**config.mk**
```make
export PLATFORM = ihp-sg13g2
export DESIGN_NAME = pl_muldiv_unit_flat
export DESIGN_NICKNAME = d
export VERILOG_FILES = /design/src/rtl/pl_muldiv_unit_if.sv /design/src/rtl/pl_muldiv_unit.sv /design/src/flat_wrapper.sv
export SDC_FILE = /design/constraint.sdc
export NUM_CORES = 1
export LEC_CHECK = 0
export BUFFER_PORTS_ARGS = -buffer_cell sg13g2_buf_1
export CAP_MARGIN = 0
export CORE_MARGIN = 24
export CORE_UTILIZATION = 40
export CTS_BUF_LIST = sg13g2_buf_16
export DETAILED_ROUTE_END_ITERATION = 12
export PLACE_DENSITY = 0.54
export SYNTH_ARGS = -nofsm -noshare
export SYNTH_HDL_FRONTEND = slang
export SYNTH_SLANG_ARGS = --single-unit
```
**constraint.sdc**
```tcl
create_clock -name clk_i -period 7.73 [get_ports clk_i]
set_clock_uncertainty 0.15 [all_clocks]
set_input_delay 1.1595 -clock clk_i [delete_from_list [all_inputs] [get_ports clk_i]]
set_output_delay 1.1595 -clock clk_i [all_outputs]
set_load 0.01 [all_outputs]
```
**src/rtl/pl_muldiv_unit_if.sv**
```systemverilog
// Operand/result bundle between the EX stage and the iterative multiply/divide unit.
interface pl_muldiv_unit_if #(
  parameter int unsigned XLEN = 32
);
  logic            start;
  logic            flush;
  logic [2:0]      funct3;
  logic [4:0]      rd_in;
  logic [XLEN-1:0] op_a;
  logic [XLEN-1:0] op_b;
  logic            busy;
  logic            stall;
  logic            done;
  logic [XLEN-1:0] result;
  logic [4:0]      rd_out;

  modport master (
    output start, flush, funct3, rd_in, op_a, op_b,
    input  busy, stall, done, result, rd_out
  );

  modport slave (
    input  start, flush, funct3, rd_in, op_a, op_b,
    output busy, stall, done, result, rd_out
  );
endinterface

```
**src/rtl/pl_muldiv_unit.sv**
```systemverilog
// Iterative RV32M/RV64M multiply/divide unit: shift-add multiply, restoring divide,
// one bit per cycle on operand magnitudes with a final sign-fix cycle.
module pl_muldiv_unit #(
  parameter int unsigned XLEN = 32
) (
  input  logic              clk_i,
  input  logic              rst_ni,
  pl_muldiv_unit_if.slave   bus
);
  localparam int unsigned CNT_W = $clog2(XLEN);
  localparam int unsigned PW    = 2 * XLEN;
  localparam logic [XLEN-1:0] MIN_NEG = {1'b1, {(XLEN-1){1'b0}}};

  typedef enum logic [2:0] {S_IDLE, S_MUL, S_DIV, S_FIX, S_DONE} state_e;

  state_e           state_q, state_d;
  logic             is_div_q, is_div_d;
  logic             pick_hi_q, pick_hi_d;
  logic [4:0]       rd_q, rd_d;
  logic [XLEN-1:0]  a_q, a_d, b_q, b_d;
  logic [PW-1:0]    prod_q, prod_d;
  logic [CNT_W-1:0] cnt_q, cnt_d;
  logic             sign_a_q, sign_a_d, sign_b_q, sign_b_d;
  logic [XLEN-1:0]  result_q, result_d;
  logic [4:0]       rd_out_q, rd_out_d;
  logic             done_q, done_d;

  // Operand decode at issue: signedness, magnitudes and fast-path detection.
  logic            in_signed_a, in_signed_b, in_sign_a, in_sign_b;
  logic            in_div, in_div0, in_ovf;
  logic [XLEN-1:0] abs_a, abs_b;
  always_comb begin
    in_div      = bus.funct3[2];
    in_signed_a = in_div ? ~bus.funct3[0] : (bus.funct3[1:0] != 2'b11);
    in_signed_b = in_div ? ~bus.funct3[0] : ~bus.funct3[1];
    in_sign_a   = in_signed_a & bus.op_a[XLEN-1];
    in_sign_b   = in_signed_b & bus.op_b[XLEN-1];
    abs_a       = in_sign_a ? -bus.op_a : bus.op_a;
    abs_b       = in_sign_b ? -bus.op_b : bus.op_b;
    in_div0     = in_div & (bus.op_b == '0);
    in_ovf      = in_div & ~bus.funct3[0] & (bus.op_a == MIN_NEG) & (bus.op_b == '1);
  end

  // Per-iteration arithmetic and final sign correction.
  logic [XLEN:0]   add_hi, div_shl, div_diff;
  logic [PW-1:0]   prod_fix;
  logic [XLEN-1:0] quo_fix, rem_fix, fix_res;
  always_comb begin
    add_hi   = {1'b0, prod_q[PW-1:XLEN]} + (prod_q[0] ? {1'b0, a_q} : '0);
    div_shl  = prod_q[PW-1:XLEN-1];
    div_diff = div_shl - {1'b0, b_q};
    prod_fix = (sign_a_q ^ sign_b_q) ? -prod_q : prod_q;
    quo_fix  = (sign_a_q ^ sign_b_q) ? -prod_q[XLEN-1:0] : prod_q[XLEN-1:0];
    rem_fix  = sign_a_q ? -prod_q[PW-1:XLEN] : prod_q[PW-1:XLEN];
    if (is_div_q) fix_res = pick_hi_q ? rem_fix : quo_fix;
    else          fix_res = pick_hi_q ? prod_fix[PW-1:XLEN] : prod_fix[XLEN-1:0];
  end

  always_comb begin
    state_d   = state_q;
    is_div_d  = is_div_q;
    pick_hi_d = pick_hi_q;
    rd_d      = rd_q;
    a_d       = a_q;
    b_d       = b_q;
    prod_d    = prod_q;
    cnt_d     = cnt_q;
    sign_a_d  = sign_a_q;
    sign_b_d  = sign_b_q;
    result_d  = result_q;
    rd_out_d  = rd_out_q;
    done_d    = 1'b0;
    case (state_q)
      S_IDLE: begin
        if (bus.start && !bus.flush) begin
          is_div_d  = in_div;
          pick_hi_d = in_div ? bus.funct3[1] : (bus.funct3[1:0] != 2'b00);
          rd_d      = bus.rd_in;
          a_d       = abs_a;
          b_d       = abs_b;
          sign_a_d  = in_sign_a;
          sign_b_d  = in_sign_b;
          cnt_d     = CNT_W'(XLEN - 1);
          if (in_div0) begin
            result_d = bus.funct3[1] ? bus.op_a : '1;
            rd_out_d = bus.rd_in;
            done_d   = 1'b1;
            state_d  = S_DONE;
          end else if (in_ovf) begin
            result_d = bus.funct3[1] ? '0 : bus.op_a;
            rd_out_d = bus.rd_in;
            done_d   = 1'b1;
            state_d  = S_DONE;
          end else begin
            prod_d  = {{XLEN{1'b0}}, (in_div ? abs_a : abs_b)};
            state_d = in_div ? S_DIV : S_MUL;
          end
        end
      end
      S_MUL: begin
        prod_d = {add_hi, prod_q[XLEN-1:1]};
        cnt_d  = cnt_q - CNT_W'(1);
        if (cnt_q == '0) state_d = S_FIX;
      end
      S_DIV: begin
        // High half is the partial remainder, low half shifts dividend out and quotient in.
        if (!div_diff[XLEN]) prod_d = {div_diff[XLEN-1:0], prod_q[XLEN-2:0], 1'b1};
        else                 prod_d = {prod_q[PW-2:0], 1'b0};
        cnt_d = cnt_q - CNT_W'(1);
        if (cnt_q == '0) state_d = S_FIX;
      end
      S_FIX: begin
        result_d = fix_res;
        rd_out_d = rd_q;
        done_d   = 1'b1;
        state_d  = S_DONE;
      end
      S_DONE:  state_d = S_IDLE;
      default: state_d = S_IDLE;
    endcase
    if (bus.flush) begin
      state_d  = S_IDLE;
      done_d   = 1'b0;
      result_d = result_q;
      rd_out_d = rd_out_q;
    end
  end

  always_ff @(posedge clk_i or negedge rst_ni) begin
    if (!rst_ni) begin
      state_q   <= S_IDLE;
      is_div_q  <= 1'b0;
      pick_hi_q <= 1'b0;
      rd_q      <= '0;
      a_q       <= '0;
      b_q       <= '0;
      prod_q    <= '0;
      cnt_q     <= '0;
      sign_a_q  <= 1'b0;
      sign_b_q  <= 1'b0;
      result_q  <= '0;
      rd_out_q  <= '0;
      done_q    <= 1'b0;
    end else begin
      state_q   <= state_d;
      is_div_q  <= is_div_d;
      pick_hi_q <= pick_hi_d;
      rd_q      <= rd_d;
      a_q       <= a_d;
      b_q       <= b_d;
      prod_q    <= prod_d;
      cnt_q     <= cnt_d;
      sign_a_q  <= sign_a_d;
      sign_b_q  <= sign_b_d;
      result_q  <= result_d;
      rd_out_q  <= rd_out_d;
      done_q    <= done_d;
    end
  end

  // stall depends on the live start/flush so EX freezes in the issue cycle.
  assign bus.busy   = (state_q != S_IDLE);
  assign bus.stall  = ((state_q == S_IDLE) & bus.start & ~bus.flush) |
                      (state_q == S_MUL) | (state_q == S_DIV) | (state_q == S_FIX);
  assign bus.done   = done_q;
  assign bus.result = result_q;
  assign bus.rd_out = rd_out_q;
endmodule

```
**src/flat_wrapper.sv**
```systemverilog
// flat-port wrapper written by rule: the top's interface ports become plain ports
module pl_muldiv_unit_flat 
#(
  parameter int unsigned XLEN = 32
)
  (clk_i, rst_ni, bus_start, bus_flush, bus_funct3, bus_rd_in, bus_op_a, bus_op_b, bus_busy, bus_stall, bus_done, bus_result, bus_rd_out);
  pl_muldiv_unit_if #(.XLEN(XLEN)) bus_i ();
  input  logic clk_i;
  input  logic rst_ni;
  input wire logic [$bits(bus_i.start)-1:0] bus_start;
  input wire logic [$bits(bus_i.flush)-1:0] bus_flush;
  input wire logic [$bits(bus_i.funct3)-1:0] bus_funct3;
  input wire logic [$bits(bus_i.rd_in)-1:0] bus_rd_in;
  input wire logic [$bits(bus_i.op_a)-1:0] bus_op_a;
  input wire logic [$bits(bus_i.op_b)-1:0] bus_op_b;
  output wire logic [$bits(bus_i.busy)-1:0] bus_busy;
  output wire logic [$bits(bus_i.stall)-1:0] bus_stall;
  output wire logic [$bits(bus_i.done)-1:0] bus_done;
  output wire logic [$bits(bus_i.result)-1:0] bus_result;
  output wire logic [$bits(bus_i.rd_out)-1:0] bus_rd_out;
  assign bus_i.start = bus_start;
  assign bus_i.flush = bus_flush;
  assign bus_i.funct3 = bus_funct3;
  assign bus_i.rd_in = bus_rd_in;
  assign bus_i.op_a = bus_op_a;
  assign bus_i.op_b = bus_op_b;
  assign bus_busy = bus_i.busy;
  assign bus_stall = bus_i.stall;
  assign bus_done = bus_i.done;
  assign bus_result = bus_i.result;
  assign bus_rd_out = bus_i.rd_out;
  pl_muldiv_unit #(.XLEN(XLEN)) u_core (.clk_i(clk_i), .rst_ni(rst_ni), .bus(bus_i));
endmodule
```
# Word level (Yosys, flattened, before mapping)

Cells that the tools add are included.

$add $sub $neg: 8
Equal/unequal tests: 12
Muxes and demuxes: 42
Bitwise operators: 15
Reductions and logical operators: 16

Operators with widths:

| cell                                                                  | count |
|---|---|
| 32-bit two-way mux                                                    | 14 |
| 64-bit two-way mux                                                    | 5 |
| 64-bit case mux with 3 select lines                                   | 1 |
| 32-bit negator                                                        | 4 |
| 32-bit equality test, second input constant                           | 2 |
| 64-bit negator                                                        | 1 |
| 32-bit case mux with 2 select lines                                   | 1 |
| 32-bit by 33-bit adder with 33-bit output                             | 1 |
| 33-bit by 32-bit subtractor with 33-bit output                        | 1 |
| 32-bit logical NOT                                                    | 1 |
| 5-bit two-way mux                                                     | 4 |
| 5-bit case mux with 2 select lines                                    | 2 |
| 3-bit two-way mux                                                     | 5 |
| 3-bit case mux with 3 select lines                                    | 1 |
| 1-bit AND                                                             | 8 |
| 4-bit AND reduction                                                   | 2 |
| 1-bit two-way mux                                                     | 7 |
| 3-bit by 2-bit equality test with 1-bit output, second input constant | 2 |
| 2-bit != test, second input constant                                  | 3 |
| 3-bit by 1-bit != test with 1-bit output, second input constant       | 2 |
| 2-bit AND reduction                                                   | 3 |
| 2-bit nonzero test                                                    | 3 |
| 3-bit nonzero test                                                    | 2 |
| 5-bit logical NOT                                                     | 1 |
| other kinds (13)                                                      | 17 |

Register bits after elaboration: 183
Bits of input ports: 76
Output and inout port bits: 40
Logic and storage cells: 106

# Depth between registers and ports, before layout

Gate-level depths: netlist (run 1).

Word-level depth: 9
Depth in mapped cells: 22
Mapped depth without buffers: 14

# Worst setup path before layout (run 1)

No wires, ideal clock.

Kind: input port to flip-flop
From: input bus_op_b[1]
To: register u_core.result_q[1], in the netlist u_core.bus.result[1]
Setup time: 118 ps
Data arrival time: 3,183 ps
Data required time: 7,462 ps
Slack: 4,279 ps
Stages: 17
Path buffers: 5
Cells stage by stage: buf_8 > nor4_2 > nand4_1 > nor4_2 > nand4_1 > buf_4 > nor4_2 > nand2_2 > nor4_2 > a22oi_1 > nand2b_2 > nand2_2 > nand3b_1 > buf_4 > buf_16 > buf_16 > mux2_1

Cells in the longest elaborated chain, start to end: 5
Elaborated cells on any way between the ends: 9
Classes of those cells: 2 x eq/ne; 3 x mux; 2 x bitwise; 2 x reduce/logical

Ends and longest elaborated chain:

| element                             | RTL line              | source |
|---|---|---|
| from (decl)                         | flat_wrapper.sv:15    | `input wire logic [$bits(bus_i.op_b)-1:0] bus_op_b;` |
| 32-bit logical NOT                  | pl_muldiv_unit.sv:40  | `in_div0 = in_div & (bus.op_b == '0);` |
| 1-bit AND                           | pl_muldiv_unit.sv:40  |  |
| 32-bit two-way mux                  | pl_muldiv_unit.sv:84  | `if (in_div0) begin` |
| 32-bit two-way mux                  | pl_muldiv_unit.sv:75  | `if (bus.start && !bus.flush) begin` |
| 32-bit case mux with 2 select lines | pl_muldiv_unit.sv:73  | `case (state_q)` |
| to (signal assigned)                | pl_muldiv_unit.sv:155 | `result_q <= result_d;` |
| to (decl)                           | pl_muldiv_unit.sv:24  | `logic [XLEN-1:0] result_q, result_d;` |

Parallel ways exist; a longest one is shown, timed or not. The select of a mux whose other input is x is not followed.
A chain may end at the register's enable or synchronous reset.

# Worst setup path after layout (run 1)

From: input bus_op_b[0]
To: register u_core.prod_q[40]

Cells in the longest elaborated chain, start to end: 4
Elaborated cells on any way between the ends: 7
Classes of those cells: 3 x eq/ne; 2 x bitwise; 2 x reduce/logical

Ends and longest elaborated chain:

| element                                                    | RTL line                                   | source |
|---|---|---|
| 32-bit equality test or 32-bit logical NOT (tied branches) | pl_muldiv_unit.sv:41, pl_muldiv_unit.sv:40 |  |
| 1-bit AND (on tied branches)                               | pl_muldiv_unit.sv:41, pl_muldiv_unit.sv:40 |  |
| 2-bit != test (no line)                                    | n/a                                        |  |
| 4-bit AND reduction (no line) *                            | n/a                                        |  |
| to (signal assigned)                                       | pl_muldiv_unit.sv:151                      | `prod_q <= prod_d;` |
| to (decl)                                                  | pl_muldiv_unit.sv:21                       | `logic [PW-1:0] prod_q, prod_d;` |

Mark *: on every way between the ends. The rest lies on a longest branch, timed or not.

==> results.txt, run 1 <==
The initial antenna violation count is 0, and the total global routing track utilization is 10.2%. The logs give 59.4% for the worst max-slew margin expressed relative to the limit and 2530 for the number of standard cells in the layout, taps in and fillers out. Of the total power, registers draw 33.6%. The die is 329 microns tall.

The final setup TNS came out at 0 ns. In the synthesized netlist the dominant register cell turns out to be dfrbpq_1. Final clock period utilization by the worst path: 61.3%. The post-synthesis register bit count works out to 183.

The path class of the tightest hold or removal check is reg2reg. The run gives 1306 as the violation count after the first detailed-routing iteration. The tools report the number of global-route vias before repair as 17312. The number of post-CTS setup repair buffers is 0, and the number of standard-cell rows in the floorplan is 73. Traced cell by cell, the critical path runs through buf_1, nor4_2, nand4_1, nor4_2, nand4_1, nor4_2, nand2_2, nor4_2, a22oi_1, nand2b_2, nand2_2, buf_1, buf_1, buf_1, buf_1, buf_1, a22oi_1, o21ai_1, nand2b_1. For the pin count of the biggest net entering global routing, the log shows 17. For this run, the post-layout net count is 2599.

Wires add up to 84700 microns. The synthesis warning total is 1. The per-cell via count in the routed design is 6.96, and the number of distinct library cells after synthesis is 37.

Final-report hold violation count: 0. The tree is rooted in a buf_16. Clock-pin slew was measured on the worst setup and hold paths at 0.02 ns.

Setup violations remaining at the end of the flow were counted as 0. Endpoint arrival time on the critical path: 4.78 ns. The clock network is responsible for 19.3% of the overall power. The clock passes through at most 3 buffers. The synthesized design devotes to its leading area cell type 28.4% of total area. Yosys instantiated no cell more often than o21ai_1. The layout has 4895 filler cells. Internal power comes to 4.03 mW. Summed over all layers, the global routing overflow is 0. The number of hold buffers added after CTS was 0.

Clock tree synthesis inserted a total of 49 buffers. The tools report the antenna diode count as 0. On the critical path, the stage with the largest delay is an instance of nand4_1. The synthesized cell area was 31500 sq um. Detailed placement ended at an HPWL of 70200 microns. For the I/O pin count, the log shows 116. The tools report the kind of launch point of the worst setup path as a primary input. Post-CTS repair changed the size of 0 cells. The register area is 8960 sq um, and the fmax is 211 MHz. The initial utilization of the core area, before any placement, comes to 40.7%. The max-slew violation count is 0, and the average wire length per cell after detail routing is 33.5 microns. The static leakage power was 2920 nW. For this design the total switching power over the nets is 2.72 mW. The tools report the worst path required time as 7.77 ns. Top cell type by total area after synthesis: dfrbpq_1. For this run, the detailed router's first-pass iteration total came to 5. The first global-routing pass estimated 127000 microns of wire.

The final reports fail on max-fanout violations. Setup repair after global routing left no endpoint under its margin. The area growth from synthesis to layout was 5.19%; the post-synthesis average cell area was 12.7 sq um. The critical path class is in2reg. The part of the total power dissipated in combinational logic is 47.1%, and the fraction of layout cells with a size suffix above 1 is 3.12%. The worst-skew pair later-pin latency came out at 0.30 ns. Of the total power, the share spent switching nets is 40.2%.

The routed design could run at a clock period as short as 4.74 ns. Number of tapcells: 0. TritonCTS built the clock tree. For the pin with the worst max-slew slack, the measured transition is 1.02 ns.

CTS saw 183 sinks. The logs give 108000 sq um for the overall die area and 17597 for the routed via count. The number of remaining DRC errors was 0.

Synthesis produced a netlist whose cell count is 2482. Of all nets on the critical path, the largest fanout is 8. The run gives 2472 as the placed cell count. Yosys attributes the largest share of cell area to dfrbpq_1 28%, o21ai_1 8.1%, xnor2_1 7.6%. From left edge to right edge, the die measures 329 microns. At the end of routability-driven placement, the weighted congestion stood at 0.547. The max-fanout violation count is 1, and the max-cap check violation count is 0.

The run finished, with violations left. In the final layout, the multi-input gates occupy 19000 sq um. The worst setup path is captured at a register.

Power spread over the standard cell area amounts to 204 nW/um^2. Hold timing on the final database bottoms out at a slack of 0.128 ns. In this run the remaining antenna-violating nets after routing total 0. During placement, the flow inserted port buffers numbering 115.

The maximum VDD drop was 4.85 mV. Among the stages of the critical path, the cell type that occurs most often is buf_1. After synthesis, flip-flops and latches occupy 28.4% of the total area. After synthesis, the most frequently instantiated cells are 283 x o21ai_1, 259 x buf_1, 223 x nand2_1. The tools report the core box area as 77400 sq um. The number of nets handed over by synthesis was 2558. The clock tree synthesis step divided the H-tree into 5 levels. The maximum cell stage delay along the critical path works out to 0.47 ns.
worst max-delay path, delay by kind of cell:
kind	cells	cell delay [ns]
AOI/OAI and AO/OA	3	0.31
and+or+nand+nor	10	2.23
buffers and inverters	6	1.08
power groups by stage:
stage | Clock (mW) | Combinational (mW) | Sequential [mW]
after floorplan | 0 | 2.67 | 1.99
after global placement | 0 | 3.12 | 2.26
after detailed placement | 0 | 3.13 | 2.27
after CTS | 1.30 | 3.16 | 2.27
after global routing | 1.35 | 3.53 | 2.32
final | 1.30 | 3.18 | 2.27
final timing paths:
check	cells after the start	slack, ns	from	end
worst max-delay path	19	2.99	bus_op_b[0]	u_core.prod_q[40]
worst min-delay path	2	0.13	u_core.bus.result[4]	u_core.bus.result[4]
worst max register to register	17	2.99	u_core.prod_q[31]	u_core.prod_q[32]
worst min register to register	2	0.13	u_core.bus.result[4]	u_core.bus.result[4]
max in group asynchronous	8	4.82	rst_ni	u_core.b_q[10]
min in group asynchronous	1	0.91	rst_ni	u_core.rd_q[2]
routing by layer:
layer / global-route usage, % / wire length (microns)
Metal4: 0.379 / 4140
Metal3: 17.6 / 40800
Metal2: 23.4 / 39700
Metal5: 0 / 42
cell type report:
class	instances	area share [%]
multi-input combinational	1859	57.2
sequential	183	27.0
timing repair buffer	334	7.31
clock buffer	49	6.70
inverter	96	1.60
clock inverter	9	0.148
cell usage in the layout, fill, tap and decap left out, types with 4 or more instances in the layout:
cell / n
buf_1: 334
o21ai_1: 283
nand2_1: 223
a21oi_1: 207
nor2_1: 206
dfrbpq_1: 183
xnor2_1: 164
inv_1: 103
nand3_1: 97
mux2_1: 75
a22oi_1: 74
nand4_1: 64
nand2b_1: 59
and2_1: 58
nor3_1: 54
buf_16: 49
xor2_1: 44
nor2b_1: 40
or2_1: 32
a21o_1: 31
or4_1: 29
a221oi_1: 28
nor4_1: 27
nand3b_1: 17
and3_1: 13
a21oi_2: 12
nor4_2: 8
nand2_2: 4
logic make-up (layout without fill, tap and decap cells):
logic type / count (synthesis) / after routing / share of synthesized area (%)
simple gates: 941 / 941 / 26.5
compound gates: 635 / 635 / 19.7
buf+inv: 440 / 488 / 11.4
xor+xnor: 208 / 208 / 9.58
flops: 183 / 183 / 28.4
mux: 75 / 75 / 4.32
registers in the layout (all words and copies together), names as in the netlist, 3 cells and up:
signal,flops
u_core.bus.rd_out,5
u_core.cnt_q,5
u_core.a_q,32
u_core.rd_q,5
u_core.prod_q,64
u_core.b_q,32
u_core.state_q,3
u_core.bus.result,32
through the flow:
step                total power, mW  area [sq um]  setup slack [ns]  util [%]
finish                         6.75         33100              2.99      42.9
global route                   7.20         33100              2.70      42.9
CTS                            6.73         33100              3.06      42.9
detailed placement             5.41         30900              2.75      39.9
global placement               5.38         30900              2.86      39.9
floorplan                      4.66         31500              4.28         -
No activity file was read; power rests on OpenSTA's default activity.
==> run 2, diff against run 1 <==
Settings changed: PLACE_DENSITY 0.54 to 0.57.
Clock period 7.73 ns to 3.93 ns, I/O delays scaled along.
==> run 2 against run 1 <==
  * The flow still finishes with violations (max-fanout violations)
  * Combinational power up 100%
  * Via count up 1.8%
  * Critical path depth down 2
  * Sequential share of layout area down 0.30 points
  * Non-clock buffer count up 39
  * Flip-flop and latch count unchanged
  * Clock-buffer cell count unchanged
==> results.txt, run 2 (synthesis gave the netlist of run 1 again) <==
The run finished, with violations left. The checks that failed: max-fanout violations. 116 I/O pins were placed. The worst max-slew margin expressed relative to the limit was 62.6%. The depth of the worst register-to-register path works out to 17. In the finished design, the share of the clock period the worst path needs comes to 89.0%. The run gives 73 as the number of standard-cell rows in the floorplan. Using the TritonRoute via totals, the vias-per-cell ratio works out to 6.97.

For the final-report hold violation count, the log shows 0. The worst path meets setup with 0.432 ns of slack. In the final layout, flip-flops and latches occupy 8960 sq um. The max-fanout violation count was 1. The most common cell after layout, fill and taps aside was buf_1.

Once the clock tree was built, the resizer swapped 0 gates to a different size. STA puts the critical path data arrival time at 3.50 ns. Fmax: 286 MHz. The overall die area is 108000 sq um.

Summed over all nets, wire length on Metal4 after detailed routing comes to 5860 microns. Type of the most critical hold path: reg2reg. STA puts the critical path data required time at 3.94 ns. The multi-input combinational cells in the finished layout cover a total of 19000 sq um. For hold timing, the worst endpoint is u_core.bus.result[17]. Once layout is complete, the cells apart from fillers number 2569. The die extent in y is 329 microns. After detailed routing, the wire length on Metal2 is 39700 microns. During tapcell insertion the tool placed 0 well taps. Counting instances, the worst hold path has a depth of 2. The sum of net half-perimeters after detailed placement is 71700 microns. The logs give 0.327 ns for the setup slack at placement and 0 for the max-cap check violation count. The die width came out at 329 microns. By startpoint and endpoint, the worst setup path is classified as reg2reg. Cells fill 43.3% of the core in the end. The length of routed Metal3 wiring is 40400 microns, and the violation count after the first detailed-routing iteration is 1176. TritonCTS built the clock tree. The tools report the cell at the root of the clock tree as buf_16. Entering global routing, the biggest net connects 17 pins.

The first global-routing pass estimated 129000 microns of wire. Counting the fill cells in the layout gives 4874. For the pin with the worst max-slew slack, the measured transition is 0.937 ns. In the layout the commonest cells are 361 x buf_1, 283 x o21ai_1, 223 x nand2_1. In the routed design, unresolved DRC markers number 0. The placer's final routability congestion estimate is 0.530, and the number of post-CTS setup repair buffers is 0. The routed layout has 17907 vias. The repair_antennas step left the layout with diodes totalling 0.

The number of global-route vias before repair was 17484. Power spread over the standard cell area amounts to 402 nW/um^2. The core box area was 77400 sq um. The startpoint identified for the worst register-to-register timing path is u_core.b_q[0]. The run gives 0 as the remaining global-route overflow.

Wires add up to 86100 microns. The first detailed-routing pass ran for 5 iterations. In this run the most critical hold path is launched from u_core.bus.result[17]. The clock transition at the register clock pins on the worst setup and hold paths after CTS came out at 0.02 ns.

The tools report the kind of launch point of the worst setup path as a register. Setup repair after global routing left no endpoint under its margin. The static leakage power was 2900 nW. The average wire length per cell after detail routing was 33.5 microns. Counting along the longest clock path gives a buffer depth of 3. The capturing element type of the critical path was a register.

Final-stage net count: 2638. Initial antenna violation count: 0. Power comes to 13.5 mW. Along the worst path, the maximum fanout reaches 8.

The starting utilization of the core area came out at 40.7%. The final setup violation count is 0. For the total number of clock tree sinks, the log shows 183. The fraction of layout cells with a size suffix above 1 was 3.54%.

For the max-slew violation count, the log shows 0. The worst register-to-register path ends at u_core.prod_q[32]. The area growth from synthesis to layout works out to 6.36%. The total global routing track utilization is 10.4%.

Summed over all failing endpoints, the final setup total negative slack is 0 ns. Including well taps, the total number of placed cells is 2511. The register with the most flip-flops in the final layout is u_core.prod_q.

Buffers inserted during clock tree synthesis total 49. Setup slack on the worst reg-to-reg path comes out at 0.43 ns. At the later pin of the worst-skew pair, clock insertion delay measures 0.30 ns. During placement, the flow inserted port buffers numbering 115. The antenna violation net count after detailed routing came out at 0. For this design, the CTS-stage hold fixing added 0 buffers.

The minimum clock period is 3.50 ns. The register with the most flip-flops in the layout has 64 of them. The maximum VDD drop is 9.54 mV. The clock tree synthesis step divided the H-tree into 5 levels.
run 2: cell types whose count changed in the layout (fill, tap and decap cells not counted):
cell	before	now
buf_1	334	361
buf_2	0	7
buf_8	0	4
buf_4	0	1
run 2: cell type report:
type / instances / area share (%)
clock inverter: 9 / 0.146
clock buffer: 49 / 6.63
sequential: 183 / 26.7
multi-input combinational: 1859 / 56.6
inverter: 96 / 1.58
timing repair buffer: 373 / 8.33
run 2: worst max path at each step:
stage                     cells past startpoint                   end  slack, ns     startpoint
after global routing                         17     u_core.prod_q[32]       0.11  u_core.b_q[0]
after detailed placement                     19      u_core.prod_q[5]       0.33    bus_op_a[2]
after floorplan                              17  u_core.bus.result[1]       1.05    bus_op_b[1]
after global placement                       17     u_core.prod_q[40]       0.49    bus_op_b[0]
final                                        17     u_core.prod_q[32]       0.43  u_core.b_q[0]
after CTS                                    17     u_core.prod_q[34]       0.45  u_core.b_q[0]
run 2: routing by layer:
layer / vias up / part of all wire, % / track usage (%)
Metal1: 8731 / - / -
Metal2: 8440 / 46 / 24.4
Metal3: 728 / 47 / 17.3
Metal4: 8 / 6.8 / 0.636
Metal5: - / 0.10 / 0.0349
run 2: per-stage QoR:
step	area, sq um	hold WS [ns]
floorplan	31500	0.119
finish	33500	0.129
detailed placement	31200	0.126
CTS	33500	0.133
global route	33500	0.144
global placement	31200	0.124
run 2: power by group:
part	internal, mW	switching (mW)	total [mW]
Sequential	3.72	0.733	4.46
Clock	1.81	0.745	2.56
Combinational	2.49	3.97	6.46
run 2: critical path: stages (launching register included):
cell,delay [ns]
dfrbpq_1,0.19
nor2b_1,0.16
a21oi_2,0.12
a221oi_1,0.31
a21oi_2,0.15
a221oi_1,0.19
buf_1,0.18
nand2b_1,0.12
a221oi_1,0.16
a221oi_1,0.38
nor2_1,0.14
a21oi_1,0.16
a21oi_1,0.11
nor4_1,0.24
buf_8,0.17
buf_1,0.18
or4_1,0.13
nand4_1,0.12
==> run 3, diff against run 2 <==
Settings changed: PLACE_DENSITY 0.57 to 0.54.
Clock period 3.93 ns to 3.8 ns, I/O delays scaled along.
==> run 3 against run 2 <==
  * The flow still finishes with violations (max-fanout violations)
  * Cell count increased by 0.31%
  * Fmax increased by 1.5%
  * Largest power group unchanged
  * Clock-buffer cell count unchanged
  * Clock power increased by 4%
  * Core utilization increased by 0.080 points
==> results.txt, run 3 (synthesis gave the netlist of run 1 again) <==
The final clock period utilization by the worst path came out at 90.7%. The run gives 17 as the pin count of the biggest net entering global routing. Counting the fill cells in the layout gives 4868. The run finished, with violations left. The logs give 116 for the I/O pin count and 17430 for the number of global-route vias before repair. The run gives 129000 microns as the first-pass GRT wire length. The die extent in y was 329 microns. Setup violations remaining at the end of the flow were counted as 0. The worst register-to-register path has a depth of 19. Final wirelength: 86100 microns. The register containing the most flip-flops in the final layout was u_core.prod_q.

The worst setup path is launched from a register. Clock latency on the worst-skew pair, taken at its later pin, is 0.31 ns. The detailed-router iteration count before antenna repair was 5. Worst flop-to-flop path startpoint: u_core.b_q[0].

The run gives 1121 as the violation count after the first detailed-routing iteration. The detailed router placed 17641 vias in this run. For this configuration, the core starts out at a cell density of 40.7%. The multi-input gate area in the final layout was 19000 sq um; the highest net fanout along the worst path was 8.

Compared with the post-synthesis result, the final layout area differs by 6.55%. TritonCTS built the clock tree. The register with the most flip-flops in the layout has 64 of them. The maximum buffer depth of the clock tree was 3; the sum of net half-perimeters after detailed placement was 71600 microns.

At the pin with the least slew margin, the transition time is 0.482 ns. The tool flagged a number of max-cap violations equal to 0. After detailed routing, the number of remaining DRC violations is 0. The run gives 2900 nW as the static leakage power. The average wire length per cell after detail routing is 33.4 microns, and the total global routing track utilization is 10.4%. The final setup TNS came out at 0 ns.

The minimum setup slack among reg-to-reg paths is 0.35 ns. Max-fanout violation count: 1. The endpoint arrival time on the critical path was 3.46 ns; the placer's final routability congestion estimate was 0.537. The antenna violation net count after detailed routing was 0. IR analysis of the VDD net gives a maximum drop of 7.53 mV.

The type of the most critical hold path is reg2reg. The per-cell via count in the routed design is 6.85. The capturing element type of the critical path is a register.

After detailed routing, no signal wire sits above Metal5. The worst reg2reg path endpoint was u_core.prod_q[32]. The die is 329 microns wide. The sequential cells in the finished layout cover a total of 8960 sq um. The logs give 0 for the number of tapcells and 3.81 ns for the worst path required time. The worst hold path passes through 2 cells. The logs give 33600 sq um for the final standard cell area without fillers and 31300 sq um for the area of placed instances. For the length of routed Metal3 wiring, the log shows 41100 microns. For the number of standard-cell rows in the floorplan, the log shows 73. The final reports fail on max-fanout violations. Gates resized during post-CTS repair numbered 0. Leaving out fill and tap cells, the most frequent cell in the layout is buf_1. Setup repair after global routing left no endpoint under its margin. The critical path in this run is classified as reg2reg. The path with the worst hold slack has its endpoint at u_core.bus.rd_out[2].

CTS placed an instance of buf_16 at the clock tree root. The total number of clock tree sinks was 183. The number of CTS-inserted buffers was 49; the overall die area was 108000 sq um. The startpoint identified for the worst hold timing path is u_core.bus.rd_out[2]. The minimum clock period was 3.45 ns. For the max-slew violation count, the log shows 0. Power spread over the standard cell area amounts to 415 nW/um^2. Final-stage net count: 2645.

The final-report hold violation count was 0; the fraction of layout cells with a size suffix above 1 was 3.84%. The run gives 0 as the remaining global-route overflow. Post-CTS timing repair inserted 0 buffers for setup.

The number of hold buffers added after CTS was 0; the Metal4 routed wirelength was 4200 microns. The clock transition at the register clock pins on the worst setup and hold paths after CTS was 0.02 ns; the worst max-slew margin expressed relative to the limit was 80.8%. The initial antenna violation count is 0. The number of H-tree branching levels was 5; the number of port buffers was 115.

In the final routing, the length of wire on Metal2 measures 40800 microns. The run gives 77400 sq um as the core box area. In the layout the commonest cells are 360 x buf_1, 283 x o21ai_1, 223 x nand2_1. Timing would allow up to 290 MHz.
[run 3: metal layers]
layer   GRT usage, %  vias up
Metal1             -     8737
Metal4         0.316        4
Metal2          24.3     8261
Metal3          17.8      639
Metal5             0        -
[run 3: critical path, stage by stage, from the launching register on]
cell and delay, ns:
dfrbpq_1 0.20, nor2b_1 0.17, a21oi_2 0.13, a221oi_1 0.29, a21oi_2 0.17, a221oi_1 0.19, buf_1 0.18, nand2b_1 0.13
a221oi_1 0.18, a221oi_1 0.33, buf_1 0.18, o21ai_1 0.07, nand3_1 0.08, o21ai_1 0.08, nor4_1 0.19, buf_8 0.15
buf_2 0.14, buf_1 0.11, or4_1 0.08, nand4_1 0.11
[run 3: cell type report]
| type | count | area share (%) |
|---|---|---|
| Multi-Input combinational cell | 1859 | 56.5 |
| Sequential cell | 183 | 26.7 |
| Timing Repair Buffer | 380 | 8.48 |
| Clock buffer | 49 | 6.62 |
| Inverter | 96 | 1.58 |
| Clock inverter | 9 | 0.146 |
| Antenna cell | 1 | 0.0162 |
[run 3: worst max-delay path by stage]
stage / from / endpoint / cells after the start
final: u_core.b_q[0] / u_core.prod_q[32] / 19
after global routing: u_core.b_q[0] / u_core.prod_q[32] / 18
after CTS: u_core.b_q[0] / u_core.prod_q[32] / 19
after detailed placement: bus_op_a[0] / u_core.bus.result[8] / 17
after global placement: bus_op_a[1] / u_core.bus.result[8] / 17
after floorplan: bus_op_b[1] / u_core.bus.result[1] / 17
[run 3: per-stage QoR]
step	total power [mW]	util (%)	hold slack [ns]	worst slack, ns	cells
detailed placement	11.2	40.5	0.126	0.153	2518
global placement	11.1	40.5	0.128	0.223	2518
finish	13.9	43.4	0.131	0.353	2577
CTS	13.9	43.4	0.135	0.384	2576
floorplan	9.48	-	0.119	0.938	2482
global route	14.9	43.4	0.148	0.101	2576
[run 3: power by group]
part | switching, mW | internal (mW)
clock network | 0.772 | 1.88
logic | 4.09 | 2.60
registers | 0.744 | 3.85
